`src/rtl/seq_scan_ctrl.sv`:
```
// Serial pattern scanner: accepts a word, shifts it out MSB first through a
// 4-bit window and counts matches against a programmable pattern.
//
// state | meaning
// IDLE  | ready for a word; configuration writes accepted
// SHIFT | shifting the captured word one bit per clock
module seq_scan_ctrl #(
    parameter int WORD_W = 8,
    parameter int CNT_W  = 8
) (
    input  logic              clk,
    input  logic              rst,
    input  logic              clr,
    input  logic              cfg_we,
    input  logic [3:0]        cfg_pattern,
    input  logic [CNT_W-1:0]  cfg_thresh,
    input  logic              in_valid,
    input  logic [WORD_W-1:0] in_data,
    output logic              in_ready,
    output logic              busy,
    output logic              match_pulse,
    output logic [CNT_W-1:0]  match_cnt,
    output logic              irq,
    input  logic              irq_clr,
    output logic              cfg_err
);

    localparam int CW = $clog2(WORD_W + 1);
    localparam logic [CW-1:0] WORD_LD = CW'(WORD_W);

    typedef enum logic {IDLE, SHIFT} state_t;

    state_t            state, state_nxt;
    logic [WORD_W-1:0] shreg, shreg_nxt;
    logic [CW-1:0]     remain, remain_nxt;
    logic [3:0]        window, window_nxt;
    logic [2:0]        fill, fill_nxt;
    logic [3:0]        pattern, pattern_nxt;
    logic [CNT_W-1:0]  thresh, thresh_nxt;
    logic [CNT_W-1:0]  cnt_nxt, cnt_inc;
    logic              irq_nxt;
    logic              cfg_err_nxt;
    logic              match_fire;
    logic [3:0]        win_shift;
    logic [2:0]        fill_inc;

    assign in_ready = (state == IDLE);
    assign busy     = (state == SHIFT);

    always_comb begin
        state_nxt   = state;
        shreg_nxt   = shreg;
        remain_nxt  = remain;
        window_nxt  = window;
        fill_nxt    = fill;
        pattern_nxt = pattern;
        thresh_nxt  = thresh;
        cnt_nxt     = match_cnt;
        irq_nxt     = irq;
        cfg_err_nxt = 1'b0;
        match_fire  = 1'b0;
        win_shift   = {window[2:0], shreg[WORD_W-1]};
        fill_inc    = (fill == 3'd4) ? 3'd4 : fill + 3'd1;
        cnt_inc     = (&match_cnt) ? match_cnt : match_cnt + 1'b1;

        if (clr) begin
            // pattern and thresh deliberately survive a soft clear
            state_nxt  = IDLE;
            remain_nxt = '0;
            window_nxt = '0;
            fill_nxt   = '0;
            cnt_nxt    = '0;
            irq_nxt    = 1'b0;
        end else begin
            case (state)
                IDLE: begin
                    if (cfg_we) begin
                        pattern_nxt = cfg_pattern;
                        thresh_nxt  = cfg_thresh;
                    end
                    if (in_valid) begin
                        shreg_nxt  = in_data;
                        remain_nxt = WORD_LD;
                        state_nxt  = SHIFT;
                    end
                end
                SHIFT: begin
                    cfg_err_nxt = cfg_we;
                    shreg_nxt   = {shreg[WORD_W-2:0], 1'b0};
                    window_nxt  = win_shift;
                    fill_nxt    = fill_inc;
                    remain_nxt  = remain - 1'b1;
                    match_fire  = (win_shift == pattern) && (fill_inc == 3'd4);
                    if (remain == CW'(1)) begin
                        state_nxt = IDLE;
                    end
                end
            endcase

            if (match_fire) begin
                cnt_nxt = cnt_inc;
            end
            if (irq_clr) begin
                irq_nxt = 1'b0;
            end
            // a threshold crossing overrides a simultaneous clear
            if (match_fire && (thresh != '0) && (cnt_inc >= thresh)) begin
                irq_nxt = 1'b1;
            end
        end
    end

    always_ff @(posedge clk) begin
        if (rst) begin
            state       <= IDLE;
            shreg       <= '0;
            remain      <= '0;
            window      <= '0;
            fill        <= '0;
            pattern     <= 4'b1001;
            thresh      <= CNT_W'(1);
            match_cnt   <= '0;
            irq         <= 1'b0;
            match_pulse <= 1'b0;
            cfg_err     <= 1'b0;
        end else begin
            state       <= state_nxt;
            shreg       <= shreg_nxt;
            remain      <= remain_nxt;
            window      <= window_nxt;
            fill        <= fill_nxt;
            pattern     <= pattern_nxt;
            thresh      <= thresh_nxt;
            match_cnt   <= cnt_nxt;
            irq         <= irq_nxt;
            match_pulse <= match_fire;
            cfg_err     <= cfg_err_nxt;
        end
    end

endmodule

```
`config.mk`:
```
export PLATFORM = ihp-sg13g2
export DESIGN_NAME = seq_scan_ctrl
export DESIGN_NICKNAME = d
export VERILOG_FILES = /design/src/rtl/seq_scan_ctrl.sv
export SDC_FILE = /design/constraint.sdc
export NUM_CORES = 1
export LEC_CHECK = 0
export CAP_MARGIN = 20
export CELL_PAD_IN_SITES_DETAIL_PLACEMENT = 0
export CELL_PAD_IN_SITES_GLOBAL_PLACEMENT = 1
export CORE_MARGIN = 24
export CORE_UTILIZATION = 44
export DETAILED_ROUTE_END_ITERATION = 7
export DONT_BUFFER_PORTS = 1
export GPL_TIMING_DRIVEN = 0
export PLACE_DENSITY_LB_ADDON = 0.1
export REMOVE_ABC_BUFFERS = 1
export SLEW_MARGIN = 30
export SYNTH_ARGS = -nofsm -noshare
export SYNTH_HDL_FRONTEND = slang
export SYNTH_SLANG_ARGS = --single-unit
```
`constraint.sdc`:
```
create_clock -name clk -period 1.3 [get_ports clk]
set_clock_uncertainty 0.15 [all_clocks]
set_input_delay 0.195 -clock clk [delete_from_list [all_inputs] [get_ports clk]]
set_output_delay 0.195 -clock clk [all_outputs]
set_load 0.02 [all_outputs]
```
Word-level counts from Yosys, hierarchy flattened
Index checks and enable logic that the tools add are counted.
{"block": "totals", "register_bits": 42, "latchBits": 0, "ram_bits": 0, "mem_bits_ro": 0, "out_inout_bits": 13, "n_memories": 0}
{"block": "classes", "addsub": 3, "multipliers": 0, "div_mod_pow": 0, "n_lt_le_gt_ge": 1, "n_eq_ne": 5, "shift": 0, "n_mux": 13, "n_bitwise": 2, "n_reduce_logical": 10}
{"cell": "8-bit two-way mux", "n": 2}
{"cell": "8-bit case mux with 2 select lines", "n": 1}
{"cell": "8-bit by 1-bit adder with 8-bit output (second input constant)", "n": 1}
{"cell": "8-bit >= comparator", "n": 1}
{"cell": "4-bit case mux with 2 select lines", "n": 1}
{"cell": "8-bit AND reduction", "n": 1}
{"cell": "8-bit nonzero test", "n": 1}
{"cell": "3-bit equality test (second input constant)", "n": 2}
{"cell": "1-bit two-way mux", "n": 6}
{"cell": "4-bit by 1-bit equality test with 1-bit output (second input constant)", "n": 1}
{"cell": "4-bit equality test", "n": 1}
{"cell": "4-bit two-way mux", "n": 1}
{"cell": "4-bit by 1-bit subtractor with 4-bit output (second input constant)", "n": 1}
{"cell": "3-bit by 1-bit adder with 3-bit output (second input constant)", "n": 1}
{"cell": "1-bit logical AND", "n": 3}
{"cell": "3-bit two-way mux", "n": 1}
{"cell": "3-bit AND reduction", "n": 1}
{"cell": "3-bit OR reduction", "n": 1}
{"cell": "2-bit != test (second input constant)", "n": 1}
{"cell": "1-bit inverter", "n": 2}
{"cell": "1-bit case mux with 2 select lines", "n": 1}
{"cell": "2-bit AND reduction", "n": 1}
{"cell": "2-bit nonzero test", "n": 1}
{"cell": "2-bit OR reduction", "n": 1}

Logic depth before layout (Yosys ltp)
Gate-level depths: netlist (run 1).
{"block": "depth", "depth_word": 9, "ltp_mapped": 7, "depth_no_buf": 5}

Worst setup path before layout (run 1)
No wires, ideal clock.
{"block": "synth_timing", "path_type": "register to register", "from": "reg match_cnt[3]", "to": "reg irq", "arrival_time_ns": 1.171, "required_ns": 1.017, "setup_slack_ns": -0.154, "stages_incl_launch_ff": 8, "cell_sequence": "dfrbpq_1 > buf_8 > and4_1 > buf_8 > and3_2 > mux2_2 > a221oi_1 > a221oi_1"}
{"block": "synth_between", "elab_chain_cells": 5}
{"element": "start, declared", "line_no": "22", "text": "output logic [CNT_W-1:0] match_cnt,"}
{"element": "start signal, assigned", "line_no": "134", "text": "match_cnt <= cnt_nxt;"}
{"element": "8-bit by 1-bit adder with 8-bit output / 8-bit AND reduction (equally long branches)", "line_no": "64", "text": "cnt_inc = (&match_cnt) ? match_cnt : match_cnt + 1'b1;"}
{"element": "8-bit two-way mux (*)", "line_no": "64"}
{"element": "8-bit >= comparator (*)", "line_no": "107", "text": "if (match_fire && (thresh != '0) && (cnt_inc >= thresh)) begin"}
{"element": "1-bit logical AND (*)", "line_no": "107"}
{"element": "1-bit two-way mux / 2-bit nonzero test (equally long branches)"}
{"element": "end signal, assigned", "line_no": "135", "text": "irq <= irq_nxt;"}
{"element": "end, declared", "line_no": "23", "text": "output logic irq,"}
Every way passes the cells marked *; elsewhere a longest branch is shown, timed or not.
A chain may end at the register's enable or synchronous reset.

Final worst setup path (run 1)
{"block": "layout_timing", "from": "reg match_cnt[0]", "to": "reg irq"}
Same word-level chain as after synthesis.

==> metrics.txt, run 1 <==
outcome finished with violations; failing checks setup timing; DRC viols 0; clock sink count 42; final setup vio count 2; Least-Margin Pin Slew roughly 190 ps; area of the core roughly 9300 µm²; Metal4 WL post-DR between 200 and 250 µm; post-synth top area share 47.51%; Mapped Cells between 200 and 300; Avg WL per Cell approximately 24 µm; syn avg cell area 15.52 µm²; GRT overflow 0; Reg clk slew, reported paths about 50 ps; initial antenna violation count 0; Tap Cells 0; CP Launch Type flip-flop; FILL cells 506; critical path capture point type flip-flop; Crit-path slowest cell dfrbpq_2; clock latency on the worst-skew pair ~230 ps; final wirelength between 9000 and 10000 µm; worst setup path category flip-flop to flip-flop; Max Freq between 0.6 and 0.7 GHz; die width 147.2 µm; hpwl dp ~6400 µm; Ant. Diodes 0; critical path arrival ~1400 ps; RSZ-0062 raised after global routing yes; switch share ~16%; share of layout cells above drive strength 1 between 10% and 20%; CTS tree done; Via density 5.736; sw power 419.9 µW; Pint between 2000 and 2500 µW; initial cell density of the core a little under half; number of CTS-inserted buffers 9; Finished Cell Area ~5600 µm²; Initial DRC Count between 100 and 150; Final min period 1494 ps; Clk pwr share between 20 and 25%; Syn-to-layout area delta 28.99%; Largest stage delay, worst path about 190 ps; Pwr per Cell Area around 460 nW/µm²; Tot GR Track Use ~6%; FF+latch area approximately 2100 µm²; final worst slack -193.8 ps; area of the multi-input gates approximately 2100 µm²; htree depth 3; Worst Hold Class primary input to flip-flop; post-synth top area cell dfrbpq_1; commonest non-fill, non-tap cell in the layout tiehi; CTS root buf buf_4; Comb power frac between 7 and 8%; Cell variety after synth 29; row count 25; register bit count reported by yosys 42; Die ar. 21670 µm²; most frequent cells in the layout tiehi (42), nand2_1 (39), a21oi_1 (36); global-route wire length before repair approximately 15000 µm; synth warn 1; most used cell, CP a221oi_1; Final Slew Violations 0; clk buf depth 2; RePlAce Congestion 0.4872; Die Height between 100 and 150 µm; maximum vdd ir drop between 0.006 and 0.007 V; Placed Area 4647 µm²; Metal2 Wirelength slightly below 5000 µm; Static Leak 0.2685 µW; I/O pin count 39; Reg power frac 70.2%; max-fanout violation count 0; drt first pass iters 4; period utilization 114.9%; post-synthesis sequential area ratio approximately 48%; I/O Buffers 0; area of the mapped netlist between 4000 and 5000 µm²; Fin. Hold Viols 0; vias ~2.2k; crit path max fanout 5; pin count of the biggest net entering global routing 22; Req. time, crit path approximately 1200 ps; fin nets just over 400; critical path cell sequence buf_8 -> buf_16 -> and4_1 -> buf_1 -> and3_2 -> mux2_2 -> a221oi_1 -> a221oi_1; max_cap viols 0; Rel. slew slack 92.44%; number of global-route vias before repair between 2k and 2.5k; Metal3 Wirelength 4039 µm; worst hold margin 28.15 ps; antenna viol nets, final 0; top post-synthesis cells by area dfrbpq_1 (48%), a21oi_1 (8.0%), nand2_1 (6.7%), nor2_1 (3.4%), o21ai_1 (3.4%)
## routing by layer
metal,share of wire (%),GRT usage (%)
Metal3,44,9.448
Metal5,0,0
Metal4,2.5,0.08464
Metal2,54,14.88
## worst max-delay path, delay by kind of cell, from the launching register on
kind | cells | cell delay [ps]
AOI/OAI and AO/OA | 2 | 260
buffers and inverters | 3 | 250
DFF | 1 | 190
muxes | 1 | 190
and+or+nand+nor | 2 | 330
## kinds of logic after synthesis
| family | share of synthesized area, % |
|---|---|
| AND/OR/NAND/NOR | 27.57 |
| AO/OA/AOI/OAI | 13.99 |
| flip-flops | 47.51 |
| buffers and inverters | 5.446 |
| XOR/XNOR | 2.346 |
| multiplexers | 2.975 |
| other | 0.1676 |
## state kept, by name (all words and copies together), names as in the netlist
signal / cells
match_cnt: 8
shreg: 8
thresh: 8
pattern: 4
remain: 4
fill: 3
window: 3
busy: 1
cfg_err: 1
irq: 1
match_pulse: 1
## final timing paths
| path | startpoint | end | depth (start not counted) | slack, ps |
|---|---|---|---|---|
| worst max register to register | match_cnt[0] | irq | 8 | -190 |
| worst min-delay path | cfg_we | thresh[1] | 3 | 30 |
| worst max-delay path | match_cnt[0] | irq | 8 | -190 |
| worst min register to register | pattern[1] | pattern[1] | 2 | 160 |
## per-stage QoR
step	worst slack (ps)	cells	util (%)	setup TNS [ps]	total power [µW]
2_1_floorplan	-308.2	303	-	-2468	1918
3_3_place_gp	-811.3	303	47.48	-10990	1943
3_5_place_dp	-487.6	332	49.73	-7457	1955
4_1_cts	-121.5	370	57.57	-121.5	2576
5_1_grt	-250.4	382	59.79	-522.5	2684
6_report	-193.8	382	59.79	-205.9	2570
## cell usage after synthesis
cell,number
mux2_1,6
xor2_1,6
buf_2,2
mux2_2,1
buf_1,11
buf_8,4
nand2_1,40
or2_1,4
o21ai_1,16
nand3_1,8
and3_1,3
nor2_1,20
or4_1,1
a22oi_1,4
nor2b_1,7
a221oi_1,5
and3_2,1
a21oi_1,38
nor4_1,3
nor3_1,12
nand3b_1,3
and4_1,9
inv_1,8
nand4_1,1
tiehi,1
and2_1,13
dfrbpq_1,42
nand2b_1,9
xnor2_1,1
## cell type report
cell class / instances / share of cell area, %
sequential: 42 / 37.12
multi-input combinational: 211 / 37.09
timing repair buffer: 64 / 16.63
tie: 42 / 5.456
clock buffer: 9 / 2.338
inverter: 8 / 0.7795
clock inverter: 6 / 0.5846
## power groups by stage
| stage | clock network (µW) | logic, µW | registers [µW] |
|---|---|---|---|
| after floorplan | 0 | 96.5 | 1820 |
| after global placement | 0 | 114 | 1830 |
| after detailed placement | 0 | 132 | 1820 |
| after CTS | 597 | 176 | 1800 |
| after global routing | 658 | 222 | 1800 |
| final | 569 | 197 | 1800 |
## what timing repair did
action | CTS | global route
cloned | 0 | 0
hold buffers | 16 | 0
setup buffers | 8 | 10
endpoints found under the hold margin | 25 | 0
gates resized for setup | 54 | 14
endpoints found under the setup margin | 32 | 21
pin swaps | 7 | 11
Power figures use the tool's default switching activity.
==> run 2: changes to the inputs <==
PLACE_DENSITY = 0.89   (was not set)
PLACE_DENSITY_LB_ADDON = not set   (was 0.1)
==> run 2 against run 1 <==
  * The run still ends with setup timing unresolved
  * Die area is the same
  * Sequential share of layout area grew 0.13 points
  * Non-clock buffer count shrank 3
  * Flip-flop and latch count is the same
  * Register-to-register slack lost 80 ps
  * Design area shrank 0.52%
  * Critical path type unchanged
  * Critical endpoint unchanged
  * Largest cell class unchanged
  * Highest routed layer is now Metal5
==> metrics.txt, run 2 (same netlist as run 1, synthesis figures left out) <==
drt first pass iters 4; Via density 5.828; crit path max fanout 8; Largest stage delay, worst path ~200 ps; FF-to-FF Start match_cnt[0]; clock sink count 42; commonest non-fill, non-tap cell in the layout tiehi; Req. time, crit path roughly 1300 ps; Final Slew Violations 0; Finished Cell Area between 5000 and 6000 µm²; worst setup path category flip-flop to flip-flop; failing checks setup timing; Clk pwr share between 20% and 30%; Placed Area between 4000 and 5000 µm²; switch share approximately 17%; Least-Margin Pin Slew between 150 and 200 ps; number of global-route vias before repair approximately 2.2k; DRC viols 0; clock latency on the worst-skew pair approximately 230 ps; max-fanout violation count 0; I/O Buffers 0; post-layout power approximately 2600 µW; final wirelength ~9300 µm; Syn-to-layout area delta 28.32%; pin count of the biggest net entering global routing 22; Reg clk slew, reported paths 50 ps; share of layout cells above drive strength 1 between 10 and 15%; Comb power frac between 7 and 8%; Crit-path slowest cell dfrbpq_1; Metal2 Wirelength 5060 µm; Fin. Hold Viols 0; Worst Hold Class primary input to flip-flop; row count 25; final setup vio count 5; initial antenna violation count 0; clk buf depth 2; Pint 2145 µW; area of the core around 9300 µm²; Avg WL per Cell approximately 25 µm; initial cell density of the core between 40% and 50%; critical path capture point type flip-flop; hpwl dp around 6300 µm; fin nets 401; critical path arrival 1530 ps; vias 2209; hold path endpoint fill[2]; Tot GR Track Use 5.845%; most used cell, CP buf_8; flop2flop setup slack -280 ps; Min-Delay Path Depth 2; CTS tree done; I/O pin count 39; htree depth 3; maximum vdd ir drop between 0.008 and 0.009 V; Reg power frac between 70% and 80%; outcome finished with violations; sw power ~430 µW; CP Launch Type flip-flop; most frequent cells in the layout tiehi (42), nand2_1 (39), a21oi_1 (37); Die ar. approximately 22000 µm²; final worst slack -275.5 ps; Reg2Reg Depth 8; Placed Cells incl. Taps around 330; biggest regs match_cnt (8), shreg (8), thresh (8); Worst R2R End irq; die width 147.2 µm; CTS root buf buf_4; Ant. Diodes 0; antenna viol nets, final 0; Finished Layout Cells ~380; Metal3 Wirelength between 3000 and 4000 µm; critical path cell sequence buf_8 -> buf_8 -> and4_1 -> buf_8 -> and3_2 -> mux2_2 -> a221oi_1 -> a221oi_1; max_cap viols 0; Hold Path Origin rst; global-route wire length before repair around 14000 µm; Pwr per Cell Area between 400 and 500 nW/µm²; RSZ-0062 raised after global routing yes; FILL cells about 500; Initial DRC Count approximately 230; Rel. slew slack between 90% and 100%; RePlAce Congestion roughly 0.5; Tap Cells 0; Max Freq 0.6347 GHz; Static Leak between 0.2 and 0.3 µW; period utilization 121.2%; Die Height 147.2 µm; TNS Setup -388.8 ps; GRT overflow 0; Metal4 WL post-DR a little under 500 µm; number of CTS-inserted buffers 9; Final min period between 1500 and 2000 ps
[run 2: power by group through the flow]
stage	Combinational [µW]	Sequential, µW	Clock (µW)
after global routing	212	1800	663
after CTS	175	1800	599
after floorplan	96.5	1820	0
final	190	1800	579
after detailed placement	131	1820	0
after global placement	113	1830	0
[run 2: routing by layer]
layer   up-vias  GRT usage [%]  part of all wire [%]
Metal3       71          8.279                    40
Metal5        -              0                 0.075
Metal1     1154              -                     -
Metal2      982          15.98                    54
Metal4        2        0.04232                   5.3
[run 2: how the worst max path moves through the flow]
stage	start	end	slack [ps]	cells past startpoint
finish	match_cnt[0]	irq	-280	8
global route	match_cnt[2]	irq	-310	9
CTS	match_cnt[2]	irq	-180	8
detailed placement	busy	match_cnt[0]	-710	8
global placement	busy	shreg[1]	-760	5
floorplan	busy	shreg[1]	-310	5
[run 2: through the flow]
stage / hold slack, ps / utilization [%] / worst slack, ps
after floorplan: 97.72 / - / -308.2
after global placement: 107.3 / 47.48 / -763.5
after detailed placement: 108.8 / 49.73 / -712.0
after CTS: 3.000 / 57.71 / -178.9
after global routing: 5.559 / 59.48 / -311.7
final: 18.30 / 59.48 / -275.5
[run 2: timing repair]
item | in CTS | in global routing
hold endpoints to repair | 25 | 0
endpoints found under the setup margin | 37 | 27
cloned | 0 | 0
setup buffers | 9 | 6
pin swaps | 3 | 5
gates resized for setup | 47 | 24
hold buffers | 16 | 0
[run 2: area by class of cell]
class                           count  area (µm²)  share of cell area, %
Clock buffer                        9       130.6                  2.351
Clock inverter                      6       32.66                 0.5877
Inverter                            8       43.55                 0.7835
Multi-Input combinational cell    211        2059                  37.06
Sequential cell                    42        2070                  37.25
Tie cell                           42       304.8                  5.485
Timing Repair Buffer               61       916.3                  16.49
[run 2: critical path, delay by kind of cell, from the launching register on]
family / cells / cell delay (ps)
buffers and inverters: 3 / 270
flip-flops: 1 / 200
AO/OA/AOI/OAI: 2 / 300
AND/OR/NAND/NOR: 2 / 350
multiplexers: 1 / 190
==> run 3: changes to the inputs <==
CORE_UTILIZATION = 35   (was 44)
PLACE_DENSITY = 0.75   (was 0.89)
==> run 3 against run 2 <==
  * The run still ends with setup timing unresolved
  * Combinational power up 24%
  * Maximum frequency increased by 10%
  * Sequential share of layout area is 2.5 points lower
  * Register-to-register slack gained 150 ps
  * Via count decreased by 0.45%
  * Critical path depth down 1
  * Sequential power barely moved
  * Utilization is 8.8 points lower
  * Global-route usage shrank 1.0 points
  * Design area rose by 7.0%
  * Cell count is 2.9% higher
  * Critical endpoint unchanged
  * Non-clock buffer count increased by 11
==> metrics.txt, run 3 (same netlist as run 1, synthesis figures left out) <==
Max Freq around 0.7 GHz; clock latency on the worst-skew pair about 230 ps; final setup vio count 4; Reg clk slew, reported paths approximately 40 ps; share of layout cells above drive strength 1 around 18%; Via density ~5.6; Worst Hold Class primary input to flip-flop; Req. time, crit path roughly 1200 ps; Placement Setup Slack -802.2 ps; Static Leak between 0.4 and 0.5 µW; pin count of the biggest net entering global routing 21; die width around 160 µm; max-fanout violation count 0; vias between 2k and 2.5k; crit path max fanout 5; htree depth 3; Pwr per Cell Area about 440 nW/µm²; CP Launch Type flip-flop; Finished Layout Cells 390; most frequent cells in the layout tiehi (42), a21oi_1 (37), dfrbpq_1 (37); final worst slack -128.5 ps; Ant. Diodes 0; critical path capture point type flip-flop; Rel. slew slack 90.88%; number of CTS-inserted buffers 9; area of the core 11740 µm²; fin nets around 410; number of global-route vias before repair about 2.1k; row count 28; Die ar. about 25000 µm²; GRT overflow 0; Tot GR Track Use 4.814%; CTS root buf buf_4; Initial DRC Count 150; RSZ-0062 raised after global routing yes; Least-Margin Pin Slew 228.6 ps; FF-to-FF Start match_cnt[0]; worst setup path category flip-flop to flip-flop; I/O Buffers 0; initial antenna violation count 0; commonest non-fill, non-tap cell in the layout tiehi; Hold Path Origin in_valid; Avg WL per Cell 23.81 µm; Die Height approximately 160 µm; worst hold margin around 34 ps; max_cap viols 0; biggest regs match_cnt (8), shreg (8), thresh (8); Syn-to-layout area delta 37.24%; global-route wire length before repair 13860 µm; Tap Cells 0; outcome finished with violations; antenna viol nets, final 0; maximum vdd ir drop around 0.0052 V; CTS tree done; I/O pin count 39; Fin. Hold Viols 0; Final min period approximately 1400 ps; period utilization 109.9%; CP startpoint match_cnt[0]; hpwl dp roughly 6300 µm; TNS Setup -295.3 ps; Placed Area between 4000 and 5000 µm²; Final Slew Violations 0; failing checks setup timing; RePlAce Congestion between 0.4 and 0.5; drt first pass iters 4; clk buf depth 2; DRC viols 0; final wirelength just over 9000 µm; clock sink count 42; Placed Cells incl. Taps roughly 330; initial cell density of the core 36.90%; critical path arrival about 1400 ps; Finished Cell Area approximately 5900 µm²
[run 3: cell count changes in the layout (fill, tap and decap cells not counted), moves of 3 or more]
cell     before  now
nand2_1      39   31
buf_16        2    8
buf_1        17   20
nand2_2       1    9
nor3_1       10    7
nor3_2        2    5
[run 3: layout make-up]
type / count / area [µm²]
Fill cell: 679 / 5792
Multi-Input combinational cell: 211 / 2110
Sequential cell: 42 / 2067
Timing Repair Buffer: 72 / 1243
Tie cell: 42 / 304.8
Clock buffer: 9 / 130.6
Inverter: 8 / 56.25
Clock inverter: 6 / 32.66
[run 3: what timing repair did]
| item | in CTS | in global routing |
|---|---|---|
| gates resized for setup | 72 | 35 |
| endpoints found under the setup margin | 41 | 25 |
| hold buffers | 18 | 0 |
| pin swaps | 8 | 12 |
| setup buffers | 13 | 11 |
| endpoints found under the hold margin | 24 | 0 |
[run 3: worst paths after layout]
check	to	slack (ps)	cells after the start
max	irq	-130	7
min	remain[3]	30	3
max reg2reg	irq	-130	7
min reg2reg	pattern[1]	160	2
[run 3: power breakdown]
part,internal [µW],switching [µW],total (µW)
clock network,268,294,562
registers,1780,20.6,1800
logic,128,108,236
total,2180,422,2600
[run 3: worst max-delay path: stages, from the launching register on]
cell	delay, ps
dfrbpq_1	200
buf_8	100
buf_16	70
and4_1	180
and3_2	160
mux2_2	180
a221oi_1	140
a221oi_1	110
[run 3: metrics by stage]
step	power (µW)	utilization, %
6_report	2601	50.65
5_1_grt	2708	50.65
4_1_cts	2593	48.05
3_5_place_dp	1954	39.66
3_3_place_gp	1943	37.80
2_1_floorplan	1918	-
[run 3: metal layers]
layer   vias up  track usage [%]  wire length (µm)
Metal1     1178                -                 -
Metal2      988            12.89              5377
Metal3       33            7.038              3794
Metal4        0                0               113
Metal5        -                0                 0
